File: src/rtl/alu_pkg.sv
// Shared ALU-side types for the multi-cycle MIPS datapath.
// Holds ALU select, HI/LO op, output select and divider state.
package alu_pkg;

    typedef enum logic [3:0] {
        ALU_ADD,
        ALU_SUB,
        ALU_AND,
        ALU_OR,
        ALU_XOR,
        ALU_NOR,
        ALU_SLT,
        ALU_SLTU,
        ALU_SLL,
        ALU_SRL,
        ALU_SRA,
        ALU_MULT,
        ALU_MULTU,
        ALU_LUI
    } alu_sel_t;

    typedef enum logic [2:0] {
        HILO_NONE,
        HILO_MUL_WR,
        HILO_MTHI,
        HILO_MTLO,
        HILO_DIV,
        HILO_DIVU
    } hilo_op_t;

    typedef enum logic [1:0] {
        OUT_ALU,
        OUT_LO,
        OUT_HI
    } out_sel_t;

    typedef enum logic [1:0] {
        DIV_IDLE,
        DIV_RUN,
        DIV_FIX
    } div_state_t;

    // LO value written by a divide by zero (sliced to WIDTH)
    localparam logic [63:0] DIV_DBZ_LO = '1;

endpackage

File: src/rtl/hilo_unit_if.sv
// Bus between the ALU/controller and the HI/LO stage.
// Master drives operands and ops; slave returns registers.
interface hilo_unit_if #(
    parameter int WIDTH = 32
);
    import alu_pkg::*;

    logic [WIDTH-1:0] alu_result;
    logic [WIDTH-1:0] alu_result_hi;
    logic             alu_out_en;
    hilo_op_t         hilo_op;
    logic [WIDTH-1:0] op_a;
    logic [WIDTH-1:0] op_b;
    out_sel_t         out_sel;
    logic [WIDTH-1:0] out_data;
    logic [WIDTH-1:0] hi;
    logic [WIDTH-1:0] lo;
    logic             busy;
    logic             done;
    logic             div_by_zero;

    modport master (
        output alu_result, alu_result_hi, alu_out_en,
        output hilo_op, op_a, op_b, out_sel,
        input  out_data, hi, lo, busy, done, div_by_zero
    );

    modport slave (
        input  alu_result, alu_result_hi, alu_out_en,
        input  hilo_op, op_a, op_b, out_sel,
        output out_data, hi, lo, busy, done, div_by_zero
    );

endinterface

File: src/rtl/seq_divider.sv
// Iterative restoring divider, one quotient bit per cycle.
// Signed divides run on magnitudes and are fixed up in FIX.
module seq_divider
    import alu_pkg::*;
#(
    parameter int WIDTH = 32
) (
    input  logic             clk,
    input  logic             rst,
    input  logic             start,
    input  logic             is_signed,
    input  logic [WIDTH-1:0] a,
    input  logic [WIDTH-1:0] b,
    output logic             busy,
    output logic             done,
    output logic             wr,
    output logic [WIDTH-1:0] q,
    output logic [WIDTH-1:0] r,
    output logic             dbz
);

    localparam int CW = $clog2(WIDTH);

    div_state_t       state;
    logic [CW-1:0]    cnt;
    logic [WIDTH-1:0] rem;
    logic [WIDTH-1:0] quo;
    logic [WIDTH-1:0] dvs;
    logic [WIDTH-1:0] a_raw;
    logic             neg_q;
    logic             neg_r;
    logic             b_zero;

    logic             a_neg;
    logic             b_neg;
    logic [WIDTH-1:0] a_mag;
    logic [WIDTH-1:0] b_mag;
    logic [WIDTH:0]   shifted;
    logic [WIDTH:0]   diff;

    assign a_neg   = is_signed & a[WIDTH-1];
    assign b_neg   = is_signed & b[WIDTH-1];
    assign a_mag   = a_neg ? -a : a;
    assign b_mag   = b_neg ? -b : b;
    assign shifted = {rem, quo[WIDTH-1]};
    assign diff    = shifted - {1'b0, dvs};

    // FSM: latch operands, iterate WIDTH times, then sign fix-up
    always_ff @(posedge clk) begin
        if (rst) begin
            state  <= DIV_IDLE;
            cnt    <= '0;
            rem    <= '0;
            quo    <= '0;
            dvs    <= '0;
            a_raw  <= '0;
            neg_q  <= 1'b0;
            neg_r  <= 1'b0;
            b_zero <= 1'b0;
            done   <= 1'b0;
            dbz    <= 1'b0;
        end else begin
            done <= 1'b0;
            unique case (state)
                DIV_IDLE: begin
                    if (start) begin
                        state  <= DIV_RUN;
                        cnt    <= '0;
                        rem    <= '0;
                        quo    <= a_mag;
                        dvs    <= b_mag;
                        a_raw  <= a;
                        neg_q  <= a_neg ^ b_neg;
                        neg_r  <= a_neg;
                        b_zero <= (b == '0);
                        dbz    <= 1'b0;
                    end
                end
                DIV_RUN: begin
                    if (diff[WIDTH]) begin
                        rem <= shifted[WIDTH-1:0];
                        quo <= {quo[WIDTH-2:0], 1'b0};
                    end else begin
                        rem <= diff[WIDTH-1:0];
                        quo <= {quo[WIDTH-2:0], 1'b1};
                    end
                    cnt <= cnt + CW'(1);
                    if (cnt == CW'(WIDTH - 1)) begin
                        state <= DIV_FIX;
                    end
                end
                DIV_FIX: begin
                    state <= DIV_IDLE;
                    done  <= 1'b1;
                    dbz   <= b_zero;
                end
                default: state <= DIV_IDLE;
            endcase
        end
    end

    assign busy = (state != DIV_IDLE);
    assign wr   = (state == DIV_FIX);
    assign q    = b_zero ? DIV_DBZ_LO[WIDTH-1:0]
                         : (neg_q ? -quo : quo);
    assign r    = b_zero ? a_raw
                         : (neg_r ? -rem : rem);

endmodule

File: src/rtl/hilo_unit.sv
// HI/LO and ALU-out stage: MULT capture, MTHI/MTLO,
// divide result write-back and the register-file output mux.
module hilo_unit
    import alu_pkg::*;
#(
    parameter int WIDTH = 32
) (
    input logic        clk,
    input logic        rst,
    hilo_unit_if.slave bus
);

    logic [WIDTH-1:0] alu_out;
    logic [WIDTH-1:0] hi_r;
    logic [WIDTH-1:0] lo_r;
    logic             div_busy;
    logic             div_done;
    logic             div_wr;
    logic [WIDTH-1:0] div_q;
    logic [WIDTH-1:0] div_r;
    logic             div_dbz;
    logic             div_start;
    logic             div_signed;

    assign div_signed = (bus.hilo_op == HILO_DIV);
    assign div_start  = !div_busy &&
                        ((bus.hilo_op == HILO_DIV) ||
                         (bus.hilo_op == HILO_DIVU));

    seq_divider #(
        .WIDTH(WIDTH)
    ) u_div (
        .clk      (clk),
        .rst      (rst),
        .start    (div_start),
        .is_signed(div_signed),
        .a        (bus.op_a),
        .b        (bus.op_b),
        .busy     (div_busy),
        .done     (div_done),
        .wr       (div_wr),
        .q        (div_q),
        .r        (div_r),
        .dbz      (div_dbz)
    );

    // ALU-out capture and HI/LO write arbitration
    always_ff @(posedge clk) begin
        if (rst) begin
            alu_out <= '0;
            hi_r    <= '0;
            lo_r    <= '0;
        end else begin
            if (bus.alu_out_en) begin
                alu_out <= bus.alu_result;
            end
            if (div_wr) begin
                lo_r <= div_q;
                hi_r <= div_r;
            end else if (!div_busy) begin
                case (bus.hilo_op)
                    HILO_MUL_WR: begin
                        hi_r <= bus.alu_result_hi;
                        lo_r <= bus.alu_result;
                    end
                    HILO_MTHI: hi_r <= bus.op_a;
                    HILO_MTLO: lo_r <= bus.op_a;
                    default: ;
                endcase
            end
        end
    end

    // Write-back source for MFLO/MFHI or plain ALU results
    always_comb begin
        bus.out_data = alu_out;
        case (bus.out_sel)
            OUT_LO:  bus.out_data = lo_r;
            OUT_HI:  bus.out_data = hi_r;
            default: bus.out_data = alu_out;
        endcase
    end

    assign bus.hi          = hi_r;
    assign bus.lo          = lo_r;
    assign bus.busy        = div_busy;
    assign bus.done        = div_done;
    assign bus.div_by_zero = div_dbz;

endmodule

File: src/flat_wrapper.sv
// flat-port wrapper written by rule: the top's interface ports become plain ports
module hilo_unit_flat import alu_pkg::*;
#(
    parameter int WIDTH = 32
)
  (clk, rst, bus_alu_result, bus_alu_result_hi, bus_alu_out_en, bus_hilo_op, bus_op_a, bus_op_b, bus_out_sel, bus_out_data, bus_hi, bus_lo, bus_busy, bus_done, bus_div_by_zero);
  hilo_unit_if #(.WIDTH(WIDTH)) bus_i ();
  input logic clk;
  input logic rst;
  input wire logic [$bits(bus_i.alu_result)-1:0] bus_alu_result;
  input wire logic [$bits(bus_i.alu_result_hi)-1:0] bus_alu_result_hi;
  input wire logic [$bits(bus_i.alu_out_en)-1:0] bus_alu_out_en;
  input wire logic [$bits(bus_i.hilo_op)-1:0] bus_hilo_op;
  input wire logic [$bits(bus_i.op_a)-1:0] bus_op_a;
  input wire logic [$bits(bus_i.op_b)-1:0] bus_op_b;
  input wire logic [$bits(bus_i.out_sel)-1:0] bus_out_sel;
  output wire logic [$bits(bus_i.out_data)-1:0] bus_out_data;
  output wire logic [$bits(bus_i.hi)-1:0] bus_hi;
  output wire logic [$bits(bus_i.lo)-1:0] bus_lo;
  output wire logic [$bits(bus_i.busy)-1:0] bus_busy;
  output wire logic [$bits(bus_i.done)-1:0] bus_done;
  output wire logic [$bits(bus_i.div_by_zero)-1:0] bus_div_by_zero;
  assign bus_i.alu_result = bus_alu_result;
  assign bus_i.alu_result_hi = bus_alu_result_hi;
  assign bus_i.alu_out_en = bus_alu_out_en;
  assign bus_i.hilo_op = bus_hilo_op;
  assign bus_i.op_a = bus_op_a;
  assign bus_i.op_b = bus_op_b;
  assign bus_i.out_sel = bus_out_sel;
  assign bus_out_data = bus_i.out_data;
  assign bus_hi = bus_i.hi;
  assign bus_lo = bus_i.lo;
  assign bus_busy = bus_i.busy;
  assign bus_done = bus_i.done;
  assign bus_div_by_zero = bus_i.div_by_zero;
  hilo_unit #(.WIDTH(WIDTH)) u_core (.clk(clk), .rst(rst), .bus(bus_i));
endmodule
File: config.mk
export PLATFORM = ihp-sg13g2
export DESIGN_NAME = hilo_unit_flat
export DESIGN_NICKNAME = d
export VERILOG_FILES = /design/src/rtl/alu_pkg.sv /design/src/rtl/hilo_unit_if.sv /design/src/rtl/seq_divider.sv /design/src/rtl/hilo_unit.sv /design/src/flat_wrapper.sv
export SDC_FILE = /design/constraint.sdc
export NUM_CORES = 1
export LEC_CHECK = 0
export ABC_AREA = 1
export BUFFER_PORTS_ARGS = -buffer_cell sg13g2_buf_1
export CORE_ASPECT_RATIO = 1.25
export CORE_MARGIN = 22
export CORE_UTILIZATION = 55
export DETAILED_ROUTE_END_ITERATION = 7
export PLACE_DENSITY = 0.77
export SYNTH_ARGS = -nofsm -noshare
export SYNTH_HDL_FRONTEND = slang
export SYNTH_HIERARCHICAL = 1
export SYNTH_SLANG_ARGS = --single-unit
export TNS_END_PERCENT = 50
File: constraint.sdc
create_clock -name clk -period 7.3 [get_ports clk]
set_clock_uncertainty 0.2 [all_clocks]
set_input_delay 0 -clock clk [delete_from_list [all_inputs] [get_ports clk]]
set_output_delay 0 -clock clk [all_outputs]
set_load 0.05 [all_outputs]
File: ihp-sg13g2_excerpts/config.mk
# Excerpt of ihp-sg13g2/config.mk
# A value set with ?= is a default, which the design's own settings replace.
export DONT_USE_CELLS += \
sg13g2_lgcp_1 \
sg13g2_sighold \
sg13g2_slgcp_1 \
sg13g2_dfrbp_2
export IO_PLACER_V ?= Metal2
export IO_PLACER_H ?= Metal3
export MIN_ROUTING_LAYER    ?= Metal2
export MAX_ROUTING_LAYER    ?= Metal5
File: ihp-sg13g2_excerpts/tech.lef
# Excerpt of ihp-sg13g2/lef/sg13g2_tech.lef
LAYER Metal1
  TYPE ROUTING ;
  DIRECTION HORIZONTAL ;
  PITCH 0.42 ;
  WIDTH 0.16 ;
END Metal1
LAYER Metal2
  TYPE ROUTING ;
  DIRECTION VERTICAL ;
  PITCH 0.48 ;
  WIDTH 0.20 ;
END Metal2
LAYER Metal3
  TYPE ROUTING ;
  DIRECTION HORIZONTAL ;
  PITCH 0.42 ;
  WIDTH 0.20 ;
END Metal3
LAYER Metal4
  TYPE ROUTING ;
  DIRECTION VERTICAL ;
  PITCH 0.48 ;
  WIDTH 0.20 ;
END Metal4
LAYER Metal5
  TYPE ROUTING ;
  DIRECTION HORIZONTAL ;
  PITCH 0.42 ;
  WIDTH 0.20 ;
END Metal5
# Excerpt of ihp-sg13g2/lef/sg13g2_stdcell.lef
SITE CoreSite
  CLASS CORE ;
  SIZE 0.48 BY 3.78 ;
END CoreSite
File: ihp-sg13g2_excerpts/setRC.tcl
# Excerpt of ihp-sg13g2/setRC.tcl
# Resistance in kohm and capacitance in pF, per um of wire. Final timing uses extracted values instead.
set_layer_rc -layer Metal2 -resistance 2.53519E-03 -capacitance 1.69121E-04
set_layer_rc -layer Metal3 -resistance 1.54329E-03 -capacitance 1.82832E-04
set_layer_rc -layer Metal4 -resistance 6.31424E-04 -capacitance 1.66454E-04
set_layer_rc -layer Metal5 -resistance 6.84051E-04 -capacitance 8.57431E-05
set_wire_rc -signal -resistance 2.07259E-03 -capacitance 1.73072E-04
set_wire_rc -clock -resistance 2.48603E-03 -capacitance 1.44812E-04
File: ihp-sg13g2_excerpts/cells.lib
/* Parts of the Liberty data used for synthesis and timing (excerpt, values as in the source). It
   holds, for a selection of cell families, the type with the most total area after synthesis (run
   1). Some cells of the worst setup path after layout (run 1) are included. Delay tables are given
   for some arcs of that path. Everything else is left out. */
/* ihp-sg13g2/lib/sg13g2_stdcell_typ_1p20V_25C.lib */
library (sg13g2_stdcell_typ_1p20V_25C) {
  delay_model : table_lookup;
  capacitive_load_unit (1,pf);
  leakage_power_unit : "1pW";
  time_unit : "1ns";
  voltage_unit : "1V";
  nom_temperature : 25;
  nom_voltage : 1.2;
  operating_conditions (sg13g2_stdcell_typ_1p20V_25C) {
    process : 1;
    temperature : 25;
    voltage : 1.2;
  }
  lu_table_template (TIMING_DELAY_7x7ds1) {
    variable_1 : input_net_transition;
    variable_2 : total_output_net_capacitance;
  }
  cell (sg13g2_a21oi_1) {
    area : 9.072;
    cell_leakage_power : 114.477;
    pin (Y) {
      direction : "output";
      function : "!((A1*A2)+B1)";
    }
    pin (A1) {
      direction : "input";
      capacitance : 0.00301392;
      rise_capacitance : 0.00298592;
      fall_capacitance : 0.00304192;
    }
    pin (A2) {
      direction : "input";
      capacitance : 0.00304949;
      rise_capacitance : 0.00309582;
      fall_capacitance : 0.00300316;
    }
    pin (B1) {
      direction : "input";
      capacitance : 0.00287829;
      rise_capacitance : 0.0029488;
      fall_capacitance : 0.00280779;
    }
  }
  cell (sg13g2_dfrbpq_1) {
    area : 48.9888;
    cell_leakage_power : 510.516;
    pin (Q) {
      direction : "output";
      function : "IQ";
    }
    pin (CLK) {
      direction : "input";
      capacitance : 0.00276968;
      rise_capacitance : 0.00296935;
      fall_capacitance : 0.00253673;
    }
    pin (D) {
      direction : "input";
      capacitance : 0.00141962;
      rise_capacitance : 0.00140953;
      fall_capacitance : 0.00142972;
    }
    pin (RESET_B) {
      direction : "input";
      capacitance : 0.00508666;
      rise_capacitance : 0.00509659;
      fall_capacitance : 0.00507838;
    }
    ff (IQ,IQN) {
      clear : "RESET_B'";
      clocked_on : "CLK";
      next_state : "D";
    }
  }
  cell (sg13g2_dlygate4sd3_1) {
    area : 16.3296;
    pin (X) {
      direction : "output";
      function : "A";
      timing () {
        related_pin : "A";
        timing_sense : positive_unate;
        timing_type : combinational;
        cell_fall (TIMING_DELAY_7x7ds1) {
          index_1 ("0.0186, 0.0966, 0.174, 0.3294, 0.6408, 1.263, 2.5074");
          index_2 ("0.001, 0.0234, 0.039, 0.0648, 0.108, 0.18, 0.3");
          values ( \
            "0.35893, 0.437052, 0.476526, 0.536837, 0.634141, 0.794506, 1.061", \
            "0.402075, 0.480173, 0.51913, 0.579847, 0.677245, 0.837373, 1.10383", \
            "0.438218, 0.516379, 0.555918, 0.616099, 0.71346, 0.873871, 1.14025", \
            "0.499116, 0.577275, 0.61644, 0.677031, 0.774362, 0.93469, 1.20117", \
            "0.593103, 0.671387, 0.710501, 0.770994, 0.868489, 1.02876, 1.29527", \
            "0.727564, 0.805561, 0.84478, 0.905353, 1.00285, 1.16316, 1.42966", \
            "0.90967, 0.988401, 1.02775, 1.08858, 1.18601, 1.34632, 1.61288" \
          );
        }
      }
    }
    pin (A) {
      direction : "input";
      capacitance : 0.00150175;
      rise_capacitance : 0.00148316;
      fall_capacitance : 0.00152035;
    }
  }
  cell (sg13g2_inv_1) {
    area : 5.4432;
    cell_leakage_power : 63.0032;
    pin (Y) {
      direction : "output";
      function : "!(A)";
    }
    pin (A) {
      direction : "input";
      capacitance : 0.00286745;
      rise_capacitance : 0.0029192;
      fall_capacitance : 0.00281571;
    }
  }
  cell (sg13g2_nand2_1) {
    area : 7.2576;
    cell_leakage_power : 81.2456;
    pin (Y) {
      direction : "output";
      function : "!(A*B)";
    }
    pin (A) {
      direction : "input";
      capacitance : 0.00288593;
      rise_capacitance : 0.00292764;
      fall_capacitance : 0.00284422;
    }
    pin (B) {
      direction : "input";
      capacitance : 0.00297812;
      rise_capacitance : 0.00309603;
      fall_capacitance : 0.0028602;
    }
  }
  cell (sg13g2_nor2_1) {
    area : 7.2576;
    pin (Y) {
      direction : "output";
      function : "!(A+B)";
      timing () {
        related_pin : "B";
        timing_sense : negative_unate;
        timing_type : combinational;
        cell_rise (TIMING_DELAY_7x7ds1) {
          index_1 ("0.0186, 0.0966, 0.174, 0.3294, 0.6408, 1.263, 2.5074");
          index_2 ("0.001, 0.0234, 0.039, 0.0648, 0.108, 0.18, 0.3");
          values ( \
            "0.0354437, 0.167884, 0.257977, 0.406183, 0.654438, 1.06774, 1.75696", \
            "0.0583183, 0.203188, 0.293381, 0.442158, 0.690831, 1.10461, 1.79402", \
            "0.0706742, 0.236449, 0.327929, 0.476635, 0.725244, 1.14, 1.82824", \
            "0.0875366, 0.294866, 0.395804, 0.54924, 0.798443, 1.21217, 1.90141", \
            "0.110238, 0.382659, 0.507416, 0.682432, 0.944948, 1.36212, 2.05097", \
            "0.139966, 0.503209, 0.664244, 0.885028, 1.19355, 1.64636, 2.34522", \
            "0.178398, 0.659607, 0.878351, 1.16965, 1.5666, 2.11326, 2.89652" \
          );
        }
      }
    }
    pin (A) {
      direction : "input";
      capacitance : 0.00304068;
      rise_capacitance : 0.00301218;
      fall_capacitance : 0.00306918;
    }
    pin (B) {
      direction : "input";
      capacitance : 0.00291906;
      rise_capacitance : 0.00299277;
      fall_capacitance : 0.00284534;
    }
  }
  cell (sg13g2_o21ai_1) {
    area : 9.072;
    cell_leakage_power : 126.64;
    pin (Y) {
      direction : "output";
      function : "!((A1+A2)*B1)";
      timing () {
        related_pin : "A2";
        timing_sense : negative_unate;
        timing_type : combinational;
        cell_rise (TIMING_DELAY_7x7ds1) {
          index_1 ("0.0186, 0.0966, 0.174, 0.3294, 0.6408, 1.263, 2.5074");
          index_2 ("0.001, 0.0234, 0.039, 0.0648, 0.108, 0.18, 0.3");
          values ( \
            "0.0584838, 0.216364, 0.323736, 0.501108, 0.797254, 1.29094, 2.11355", \
            "0.0878974, 0.251992, 0.359716, 0.537206, 0.834034, 1.32767, 2.1505", \
            "0.108542, 0.286795, 0.394957, 0.572486, 0.869307, 1.3633, 2.186", \
            "0.138326, 0.351492, 0.466028, 0.646014, 0.942668, 1.43697, 2.25916", \
            "0.182284, 0.454787, 0.590403, 0.787454, 1.09313, 1.58775, 2.4096", \
            "0.246029, 0.602823, 0.773941, 1.01491, 1.36082, 1.8818, 2.7062", \
            "0.341258, 0.812032, 1.03885, 1.34698, 1.78162, 2.39048, 3.28783" \
          );
        }
      }
    }
    pin (A1) {
      direction : "input";
      capacitance : 0.00337155;
      rise_capacitance : 0.00346418;
      fall_capacitance : 0.00327892;
    }
    pin (A2) {
      direction : "input";
      capacitance : 0.0033406;
      rise_capacitance : 0.00352754;
      fall_capacitance : 0.00315366;
    }
    pin (B1) {
      direction : "input";
      capacitance : 0.00320963;
      rise_capacitance : 0.00329962;
      fall_capacitance : 0.00311964;
    }
  }
}
* Use of the excerpt's cells after synthesis (run 1)
** Instances and area
- dfrbpq_1 :: number 236, total area 11561.4 um2
- a21oi_1 :: number 358, total area 3247.8 um2
- o21ai_1 :: number 320, total area 2903.0 um2
- nand2_1 :: number 325, total area 2358.7 um2
- inv_1 :: number 282, total area 1535.0 um2
- nor2_1 :: number 160, total area 1161.2 um2
- types not in the excerpt (27) :: number 777, total area 7859.6 um2
- total :: number 2458, total area 30626.7 um2

* Worst setup path after layout (run 1), arc by arc
With extracted wires. A load is pins plus wire; the timer also models wire resistance, so a delay can differ from the table's value at that load.
** Start of the path
- Kind :: input to register
- Arrival at the input port :: 0.0000 ns
** Arcs
- dlygate4sd3_1 :: pins A to X, edges fall to fall, input wire delay 0.0000 ns, input slew 0.0000 ns, fanout 1, output load 0.0031 pF, cell delay 0.3560 ns, output arrival 0.3560 ns
- buf_1 :: pins A to X, edges fall to fall, input wire delay 0.0000 ns, input slew 0.0372 ns, fanout 2, output load 0.0116 pF, cell delay 0.0866 ns, output arrival 0.4426 ns
- inv_1 :: pins A to Y, edges fall to rise, input wire delay 0.0001 ns, input slew 0.0446 ns, fanout 2, output load 0.0097 pF, cell delay 0.0550 ns, output arrival 0.4977 ns
- nand3b_1 :: pins C to Y, edges rise to fall, input wire delay 0.0001 ns, input slew 0.0503 ns, fanout 2, output load 0.0088 pF, cell delay 0.1186 ns, output arrival 0.6164 ns
- nand2b_1 :: pins A_N to Y, edges fall to fall, input wire delay 0.0001 ns, input slew 0.0981 ns, fanout 3, output load 0.0166 pF, cell delay 0.1622 ns, output arrival 0.7787 ns
- nor4_2 :: pins D to Y, edges fall to rise, input wire delay 0.0003 ns, input slew 0.1082 ns, fanout 3, output load 0.0181 pF, cell delay 0.1937 ns, output arrival 0.9727 ns
- nand3b_1 :: pins B to Y, edges rise to fall, input wire delay 0.0004 ns, input slew 0.2089 ns, fanout 2, output load 0.0087 pF, cell delay 0.1599 ns, output arrival 1.1329 ns
- nor2_1 :: pins B to Y, edges fall to rise, input wire delay 0.0001 ns, input slew 0.1139 ns, fanout 2, output load 0.0080 pF, cell delay 0.1077 ns, output arrival 1.2407 ns
- inv_1 :: pins A to Y, edges rise to fall, input wire delay 0.0001 ns, input slew 0.0950 ns, fanout 2, output load 0.0114 pF, cell delay 0.0752 ns, output arrival 1.3160 ns
- nor3_2 :: pins C to Y, edges fall to rise, input wire delay 0.0001 ns, input slew 0.0548 ns, fanout 2, output load 0.0090 pF, cell delay 0.0936 ns, output arrival 1.4097 ns
- nand2b_1 :: pins B to Y, edges rise to fall, input wire delay 0.0001 ns, input slew 0.0939 ns, fanout 2, output load 0.0076 pF, cell delay 0.0918 ns, output arrival 1.5016 ns
- nor2_1 :: pins B to Y, edges fall to rise, input wire delay 0.0000 ns, input slew 0.0623 ns, fanout 2, output load 0.0125 pF, cell delay 0.1196 ns, output arrival 1.6213 ns
- (+12 left out)
- inv_1 :: pins A to Y, edges rise to fall, input wire delay 0.0001 ns, input slew 0.0921 ns, fanout 2, output load 0.0115 pF, cell delay 0.0744 ns, output arrival 2.7682 ns
- nor3_2 :: pins C to Y, edges fall to rise, input wire delay 0.0001 ns, input slew 0.0546 ns, fanout 2, output load 0.0095 pF, cell delay 0.0960 ns, output arrival 2.8642 ns
- nor2b_1 :: pins B_N to Y, edges rise to rise, input wire delay 0.0001 ns, input slew 0.0968 ns, fanout 2, output load 0.0109 pF, cell delay 0.1637 ns, output arrival 3.0281 ns
- nand2b_1 :: pins B to Y, edges rise to fall, input wire delay 0.0002 ns, input slew 0.1084 ns, fanout 2, output load 0.0087 pF, cell delay 0.1007 ns, output arrival 3.1289 ns
- nor2_1 :: pins B to Y, edges fall to rise, input wire delay 0.0001 ns, input slew 0.0695 ns, fanout 2, output load 0.0069 pF, cell delay 0.0876 ns, output arrival 3.2166 ns
- inv_1 :: pins A to Y, edges rise to fall, input wire delay 0.0000 ns, input slew 0.0804 ns, fanout 1, output load 0.0044 pF, cell delay 0.0466 ns, output arrival 3.2632 ns
- nor2_1 :: pins B to Y, edges fall to rise, input wire delay 0.0000 ns, input slew 0.0307 ns, fanout 2, output load 0.0094 pF, cell delay 0.0896 ns, output arrival 3.3529 ns
- inv_1 :: pins A to Y, edges rise to fall, input wire delay 0.0001 ns, input slew 0.0941 ns, fanout 2, output load 0.0088 pF, cell delay 0.0659 ns, output arrival 3.4188 ns
- o21ai_1 :: pins A2 to Y, edges fall to rise, input wire delay 0.0001 ns, input slew 0.0460 ns, fanout 1, output load 0.0042 pF, cell delay 0.0914 ns, output arrival 3.5103 ns
- nand3_1 :: pins A to Y, edges rise to fall, input wire delay 0.0000 ns, input slew 0.0794 ns, fanout 1, output load 0.0028 pF, cell delay 0.0757 ns, output arrival 3.5860 ns
- dlygate4sd3_1 :: pins A to X, edges fall to fall, input wire delay 0.0000 ns, input slew 0.0589 ns, fanout 1, output load 0.0035 pF, cell delay 0.3901 ns, output arrival 3.9762 ns
- o21ai_1 :: pins B1 to Y, edges fall to rise, input wire delay 0.0000 ns, input slew 0.0384 ns, fanout 1, output load 0.0016 pF, cell delay 0.0344 ns, output arrival 4.0106 ns
** At the end point
- Arrival :: 4.0106 ns
- Required time :: 7.2591 ns
- Setup slack :: 3.2485 ns

==> flow_summary.ini, run 1 <==
[sta]
layout_min_cycle_time_ps = 4050
setup_tns_ps = 0
setup_viol = 0
clock.fmax_mhz = 247
rsz0062_at_grt = no
slew_headroom = 0.807
slew_violations = 0
finalCritPeriodShare = 0.555
hold_viol = 0
drv_fanout = 0
worst_pin_slew_ps = 484

[yosys]
synth_area_um2 = 30600
syn_avg_cell_area_um2 = 12.5
synthMuxAreaShare = 0
synth-xor-area-share = 0.0417
synth_comb_area_leader = simple AND/OR/NAND/NOR gates
synth_seq_area_share = 0.377
synth.area.top_cells = dfrbpq_1, a21oi_1, o21ai_1, nand2_1, inv_1
synth_top_area_frac = 0.377
yosys_warnings = 5
synthSimpleGateAreaFrac = 0.251
ys_seq_elements = 236
synth_top_area_cell = dfrbpq_1
synth_compound_area_frac = 0.225
synth_cell_types = 33
synthCells = 2458

[layout]
antenna_cells = 0
area_growth_pct = 25.2
mostFrequentLayoutCell = buf_1
layout-drive-gt1-share = 0.0398
finalNetCount = 3297
layout_common_cells = buf_1, a21oi_1, nand2_1
final_cells = 3162
multi_input_area_um2 = 15900
seq_area_um2 = 11600
fillers = 2678

[setup_path]
path_common_cell = inv_1
cp.required_ps = 7260
worstSetupEndpointType = register
cp-start-kind = primary input
arrival_ps = 4010
cpPeakStageDelay_ps = 390
crit_buf_inv = 12
critPathSlowestCell = dlygate4sd3_1
path_max_fanout = 3
critPathKind = primary input to register
crit_family = simple AND/OR/NAND/NOR gates

[flow_run]
cap_viol_max_count = 0

[clocking]
cts_tree = built
clock-sinks = 236
htree_levels = 3
cts.path.max_buffers = 3
worstSkewPairLatency_ps = 300
clk_root_buffer_cell = buf_8
hold_buffers = 159
clk_pin_slew_worst_paths_ps = 20
numCtsBuffers = 39
cts_resized = 0
cts_setup_buffers = 0

[power]
p_per_area_nw_per_um2 = 119
max-vdd-ir-drop_mv = 3.53
p_leak_nw = 1280

[die]
rows = 69
die-width_um = 255
die_area_um2 = 78500
initial_core_util = 0.557
taps = 0
die_h_um = 308
io-pin-count = 235
core_um2 = 55000

[routing]
first_pass_iters = 5
route.detailed.drc = 0
via_per_inst = 5.97
first_iter_violations = 1327
drt_wl_total_mm = 76.4
vias = 18900
wl_per_cell_um = 24.2
ant_nets = 0

[min_path]
hold_path_class = primary input to register

[placed_design]
dp.cells = 2961
place_congestion = 0.580
dp_hpwl_mm = 58.9
io_buffers = 234

[global_routing]
track_usage = 0.126
grt_pass1_vias = 17900
grt_start_max_net_pins = 9
grt_pass1_wl_mm = 118
overflow = 0
antenna_found_initial = 0

[run_status]
status = finished clean
## worst min-delay path: cells and delay by family
kind	cells	cell delay (ps)
AND/OR/NAND/NOR	2	260
AO/OA/AOI/OAI	2	140
buffers and inverters	1	130
## worst paths after layout
check                           depth (start not counted)                start              endpoint  slack (ps)
worst min register to register                          2   u_core/alu_out[25]    u_core/alu_out[25]         100
worst min-delay path                                    5       bus_hilo_op[1]     u_core/bus.lo[27]          70
worst max register to register                         41  u_core/u_div/rem[0]  u_core/u_div/rem[18]        3400
worst max-delay path                                   36          bus_op_b[1]  u_core/u_div/dvs[31]        3250
## metrics by stage
step           total power (W)  setup slack, ps  hold slack [ps]  utilization  area [um^2]
6_report               0.00454             3250             70.9        0.698        38400
5_1_grt                0.00476             2810             48.2        0.698        38400
4_1_cts                0.00452             3420             14.3        0.698        38400
3_5_place_dp           0.00333             3440            -19.4        0.620        34100
3_3_place_gp           0.00329             3560            -21.1        0.620        34100
2_1_floorplan          0.00303             4180             -100            -        32300
## synth_stat cells
cell type,n
inv_2,11
nor2b_1,49
xnor2_1,69
dfrbpq_1,236
nor3_1,26
buf_2,34
nor4_2,3
buf_16,2
nand2_2,36
nand3_1,147
a21oi_2,2
a221oi_1,3
a21oi_1,358
and2_1,6
buf_1,147
nor2_2,22
nand2b_1,64
and3_1,3
o21ai_1,320
nand4_1,33
a21o_1,1
xor2_1,19
a22oi_1,59
nor3_2,9
inv_4,1
buf_4,4
nor4_1,1
buf_8,2
nor2_1,160
nand2_1,325
inv_1,282
nand3b_1,22
tiehi,2
## report_power, final
part | total [W] | internal, W | switching, W
Sequential | 0.00205 | 0.00196 | 0.0000937
Clock | 0.00113 | 0.000728 | 0.000397
Combinational | 0.00137 | 0.000471 | 0.000894
Total | 0.00454 | 0.00316 | 0.00138
## layer usage
layer | vias to the layer above | track usage | wire length (um)
Metal5 | - | 0 | 14
Metal4 | 7 | 0.00956 | 5470
Metal3 | 835 | 0.190 | 32700
Metal2 | 8560 | 0.320 | 38300
Metal1 | 9464 | - | -
## kinds of logic (layout without fill, tap and decap cells)
kind of cell / Yosys count / count (layout)
and+or+nand+nor: 906 / 906
AOI/OAI and AO/OA: 743 / 743
buffers and inverters: 483 / 953
DFF: 236 / 236
xor gates and xnor gates: 88 / 88
other: 2 / 236
## layout make-up
| class | instances | share of cell area |
|---|---|---|
| clock inverter | 1 | 0.000284 |
| multi-input combinational | 1737 | 0.413 |
| sequential | 236 | 0.301 |
| tie | 236 | 0.0447 |
| clock buffer | 41 | 0.0434 |
| inverter | 294 | 0.0424 |
| timing repair buffer | 617 | 0.154 |
## flip-flops by register name (all words and copies together), names as in the netlist
name / flops
u_core/alu_out: 32
u_core/bus.hi: 32
u_core/bus.lo: 32
u_core/u_div/a_raw: 32
u_core/u_div/dvs: 32
u_core/u_div/quo: 32
u_core/u_div/rem: 32
u_core/u_div/cnt: 5
u_core/u_div/state: 2
u_core/u_div/b_zero: 1
u_core/u_div/dbz: 1
u_core/u_div/done: 1
u_core/u_div/neg_q: 1
u_core/u_div/neg_r: 1
Power figures use the tool's default switching activity.
==> run 2: changes to the inputs <==
- clock period: 7.3 -> 4.1 ns (I/O delays scaled with it)
==> flow_summary.ini, run 2 (same netlist as run 1, synthesis figures left out) <==
[die]
core_um2 = 55000
die_area_um2 = 78500
taps = 0
initial_core_util = 0.557
die-width_um = 255
io-pin-count = 235
rows = 69
die_h_um = 308

[setup_path]
reg2reg_depth = 37
cpPeakStageDelay_ps = 220
path_common_cell = nor2_2
cp-start-kind = register
reg2reg_to = u_core/bus.lo[31]
worstSetupEndpointType = register
critPathSlowestCell = nand3_1
rrSetupSlack_ps = 220
cp.required_ps = 4060
path_max_fanout = 4
critPathKind = register to register
r2r_start = u_core/u_div/quo[1]
arrival_ps = 3840

[routing]
via_per_inst = 5.97
ant_nets = 0
vias = 19000
wl_metal4_mm = 6.13
drt_wl_total_mm = 78.1
first_pass_iters = 5
route.detailed.drc = 0
wl_per_cell_um = 24.5
metal3_wirelength_mm = 33.0
wl_metal2_mm = 39.0
first_iter_violations = 1259

[layout]
area_growth_pct = 26.3
fillers = 2643
final_util = 0.704
layout_common_cells = buf_1, a21oi_1, nand2_1
finalNetCount = 3318
antenna_cells = 0
final_cells = 3183
fin_area_um2 = 38700
mostFrequentLayoutCell = buf_1
layout-drive-gt1-share = 0.0424

[power]
p_leak_nw = 1270
max-vdd-ir-drop_mv = 5.67
p_per_area_nw_per_um2 = 210

[flow_run]
cap_viol_max_count = 0

[global_routing]
track_usage = 0.130
grt_start_max_net_pins = 9
grt_pass1_vias = 18100
overflow = 0
grt_pass1_wl_mm = 122
antenna_found_initial = 0

[clocking]
htree_levels = 3
cts.path.max_buffers = 3
cts_tree = built
clk_root_buffer_cell = buf_8
clock-sinks = 236
clk_pin_slew_worst_paths_ps = 30
numCtsBuffers = 39
worstSkewPairLatency_ps = 300

[sta]
rsz0062_at_grt = yes
fin_ws_ps = 223
layout_min_cycle_time_ps = 3880
slew_headroom = 0.805
setup_viol = 0
finalCritPeriodShare = 0.946
hold_viol = 0
drv_fanout = 0
clock.fmax_mhz = 258
slew_violations = 0
worst_pin_slew_ps = 490

[min_path]
holdPathStages = 6
whs_endpoint = u_core/bus.hi[26]
hold_start = bus_hilo_op[0]
hold_path_class = primary input to register

[placed_design]
place_congestion = 0.581
dp.cells = 2962
io_buffers = 234
dp_hpwl_mm = 59.7
post-place-ws_ps = 425
placed_area_um2 = 34100

[run_status]
status = finished clean
-- run 2: how the worst max path moves through the flow --
stage                              from              endpoint  depth (start not counted)
finish              u_core/u_div/quo[1]     u_core/bus.lo[31]                         37
global route        u_core/u_div/quo[1]     u_core/bus.lo[31]                         37
CTS                         bus_op_b[1]  u_core/u_div/dvs[31]                         36
detailed placement  u_core/u_div/quo[1]     u_core/bus.lo[31]                         37
global placement            bus_op_a[0]  u_core/u_div/quo[31]                         26
floorplan           u_core/u_div/quo[1]     u_core/bus.lo[31]                         37
-- run 2: per-stage QoR --
stage	setup TNS (ps)	hold slack [ps]	total power, W
floorplan	0	-100	0.00539
global placement	0	-4.08	0.00587
detailed placement	0	-0.0729	0.00594
CTS	0	7.45	0.00805
global route	-151	72.4	0.00847
finish	0	66.1	0.00810
-- run 2: cell type report --
type                            count  area (um^2)  share of cell area
Clock buffer                       41         1660              0.0430
Inverter                          294         1630              0.0421
Tie cell                          236         1710              0.0443
Multi-Input combinational cell   1737        15900               0.411
Clock inverter                      1         10.9            0.000281
Timing Repair Buffer              638         6220               0.161
Sequential cell                   236        11600               0.299
-- run 2: layer usage --
metal,part of all wire,track usage
Metal2,0.50,0.331
Metal3,0.42,0.193
Metal4,0.078,0.0114
Metal5,0.00052,0
-- run 2: power by group --
part / internal, W / total [W] / switching [W]
Sequential: 0.00349 / 0.00366 / 0.000172
Combinational: 0.000849 / 0.00244 / 0.00159
Clock: 0.00130 / 0.00201 / 0.000709
Total: 0.00563 / 0.00810 / 0.00247
-- run 2: what timing repair did --
action / in CTS / in global routing
setup buffers: 0 / 5
hold endpoints to repair: 195 / 0
endpoints found under the setup margin: 0 / 3
hold buffers: 174 / 0
gates resized for setup: 0 / 8
-- run 2: worst max-delay path: cells and delay by family, from the launching register on --
kind,cells,cell delay (ps)
DFF,1,210
and+or+nand+nor,23,2320
AOI/OAI and AO/OA,5,630
buffers and inverters,9,380
==> run 3: changes to the inputs <==
- MAX_ROUTING_LAYER: default -> Metal4
==> flow_summary.ini, run 3 (same netlist as run 1, synthesis figures left out) <==
[run_status]
status = finished clean

[setup_path]
rrSetupSlack_ps = 240
reg2reg_depth = 37
worstSetupEndpointType = register
reg2reg_to = u_core/bus.lo[31]
cp-start-kind = register
path_common_cell = nor2_2
r2r_start = u_core/u_div/quo[1]
critPathSlowestCell = dfrbpq_1
critPathKind = register to register
cpPeakStageDelay_ps = 210
cp.required_ps = 4060
arrival_ps = 3820
path_max_fanout = 4

[layout]
antenna_cells = 0
area_growth_pct = 26.3
seq_area_um2 = 11600
fillers = 2643
layout_common_cells = buf_1, a21oi_1, nand2_1
final_util = 0.704
finalNetCount = 3318
final_cells = 3183
layout-drive-gt1-share = 0.0424
mostFrequentLayoutCell = buf_1
multi_input_area_um2 = 15900

[sta]
drv_fanout = 0
setup_viol = 0
slew_headroom = 0.809
worst_pin_slew_ps = 479
slew_violations = 0
finalCritPeriodShare = 0.941
hold_viol = 0
layout_min_cycle_time_ps = 3860
rsz0062_at_grt = yes
clock.fmax_mhz = 259

[clocking]
numCtsBuffers = 39
htree_levels = 3
clk_pin_slew_worst_paths_ps = 30
worstSkewPairLatency_ps = 300
cts_tree = built
clock-sinks = 236
clk_root_buffer_cell = buf_8
cts.path.max_buffers = 3

[global_routing]
grt_pass1_vias = 18200
grt_start_max_net_pins = 9
grt_pass1_wl_mm = 122
overflow = 0
track_usage = 0.180
antenna_found_initial = 0

[routing]
route.detailed.drc = 0
metal3_wirelength_mm = 33.1
wl_metal4_mm = 6.53
first_iter_violations = 1321
wl_per_cell_um = 24.6
ant_nets = 0
via_per_inst = 5.97
wl_metal2_mm = 38.6
first_pass_iters = 5
vias = 19000
highest_layer = Metal4
drt_wl_total_mm = 78.3

[die]
die_h_um = 308
die-width_um = 255
core_um2 = 55000
die_area_um2 = 78500
taps = 0
initial_core_util = 0.557
io-pin-count = 235
rows = 69

[min_path]
holdPathStages = 6
hold_path_class = primary input to register
hold_start = bus_hilo_op[0]
whs_endpoint = u_core/bus.hi[26]

[placed_design]
io_buffers = 234
place_congestion = 0.707
dp_hpwl_mm = 59.7
dp.cells = 2962

[flow_run]
cap_viol_max_count = 0

[power]
p_leak_nw = 1270
p_per_area_nw_per_um2 = 210
max-vdd-ir-drop_mv = 5.67
## run 3: timing repair
| item | in CTS | in global routing |
|---|---|---|
| hold buffers | 174 | 0 |
| setup endpoints to repair | 0 | 3 |
| setup buffers | 0 | 5 |
| endpoints found under the hold margin | 195 | 0 |
| resized for setup | 0 | 8 |
## run 3: stage by stage
stage               setup TNS (ps)  hold slack (ps)  setup WS [ps]  total power, W  area, um^2
floorplan                        0             -100            978         0.00539       32300
global placement                 0            -4.08            514         0.00587       34100
detailed placement               0          -0.0729            425         0.00594       34100
CTS                              0             7.45            274         0.00805       38600
global route                  -151             74.5           -120         0.00847       38700
finish                           0             74.5            240         0.00811       38700
## run 3: where the power goes
| group | switching, W | internal (W) |
|---|---|---|
| registers | 0.000172 | 0.00349 |
| logic | 0.00159 | 0.000849 |
| clock network | 0.000710 | 0.00130 |
## run 3: worst max path at each step
stage	startpoint	endpoint	slack (ps)	depth (start not counted)
2_1_floorplan	u_core/u_div/quo[1]	u_core/bus.lo[31]	980	37
3_3_place_gp	bus_op_a[0]	u_core/u_div/quo[31]	510	26
3_5_place_dp	u_core/u_div/quo[1]	u_core/bus.lo[31]	420	37
4_1_cts	bus_op_b[1]	u_core/u_div/dvs[31]	270	36
5_1_grt	u_core/u_div/quo[1]	u_core/bus.lo[31]	-120	37
6_report	u_core/u_div/quo[1]	u_core/bus.lo[31]	240	37
## run 3: critical path, delay by kind of cell, from the launching register on
family	cells	cell delay [ps]
simple gates	23	2330
compound gates	5	620
buf+inv	9	380
flops	1	210
## run 3: cell type report
class                   count  area share
clock buffers              41      0.0430
clock inverters             1    0.000281
inverters                 294      0.0421
multi-input cells        1737       0.411
flip-flops and latches    236       0.299
tie cells                 236      0.0443
repair buffers            638       0.161
## run 3: per-layer routing
metal,vias up,global-route usage
Metal1,9530,-
Metal4,0,0.0115
Metal2,8511,0.331
Metal3,972,0.193
Metal5,-,-
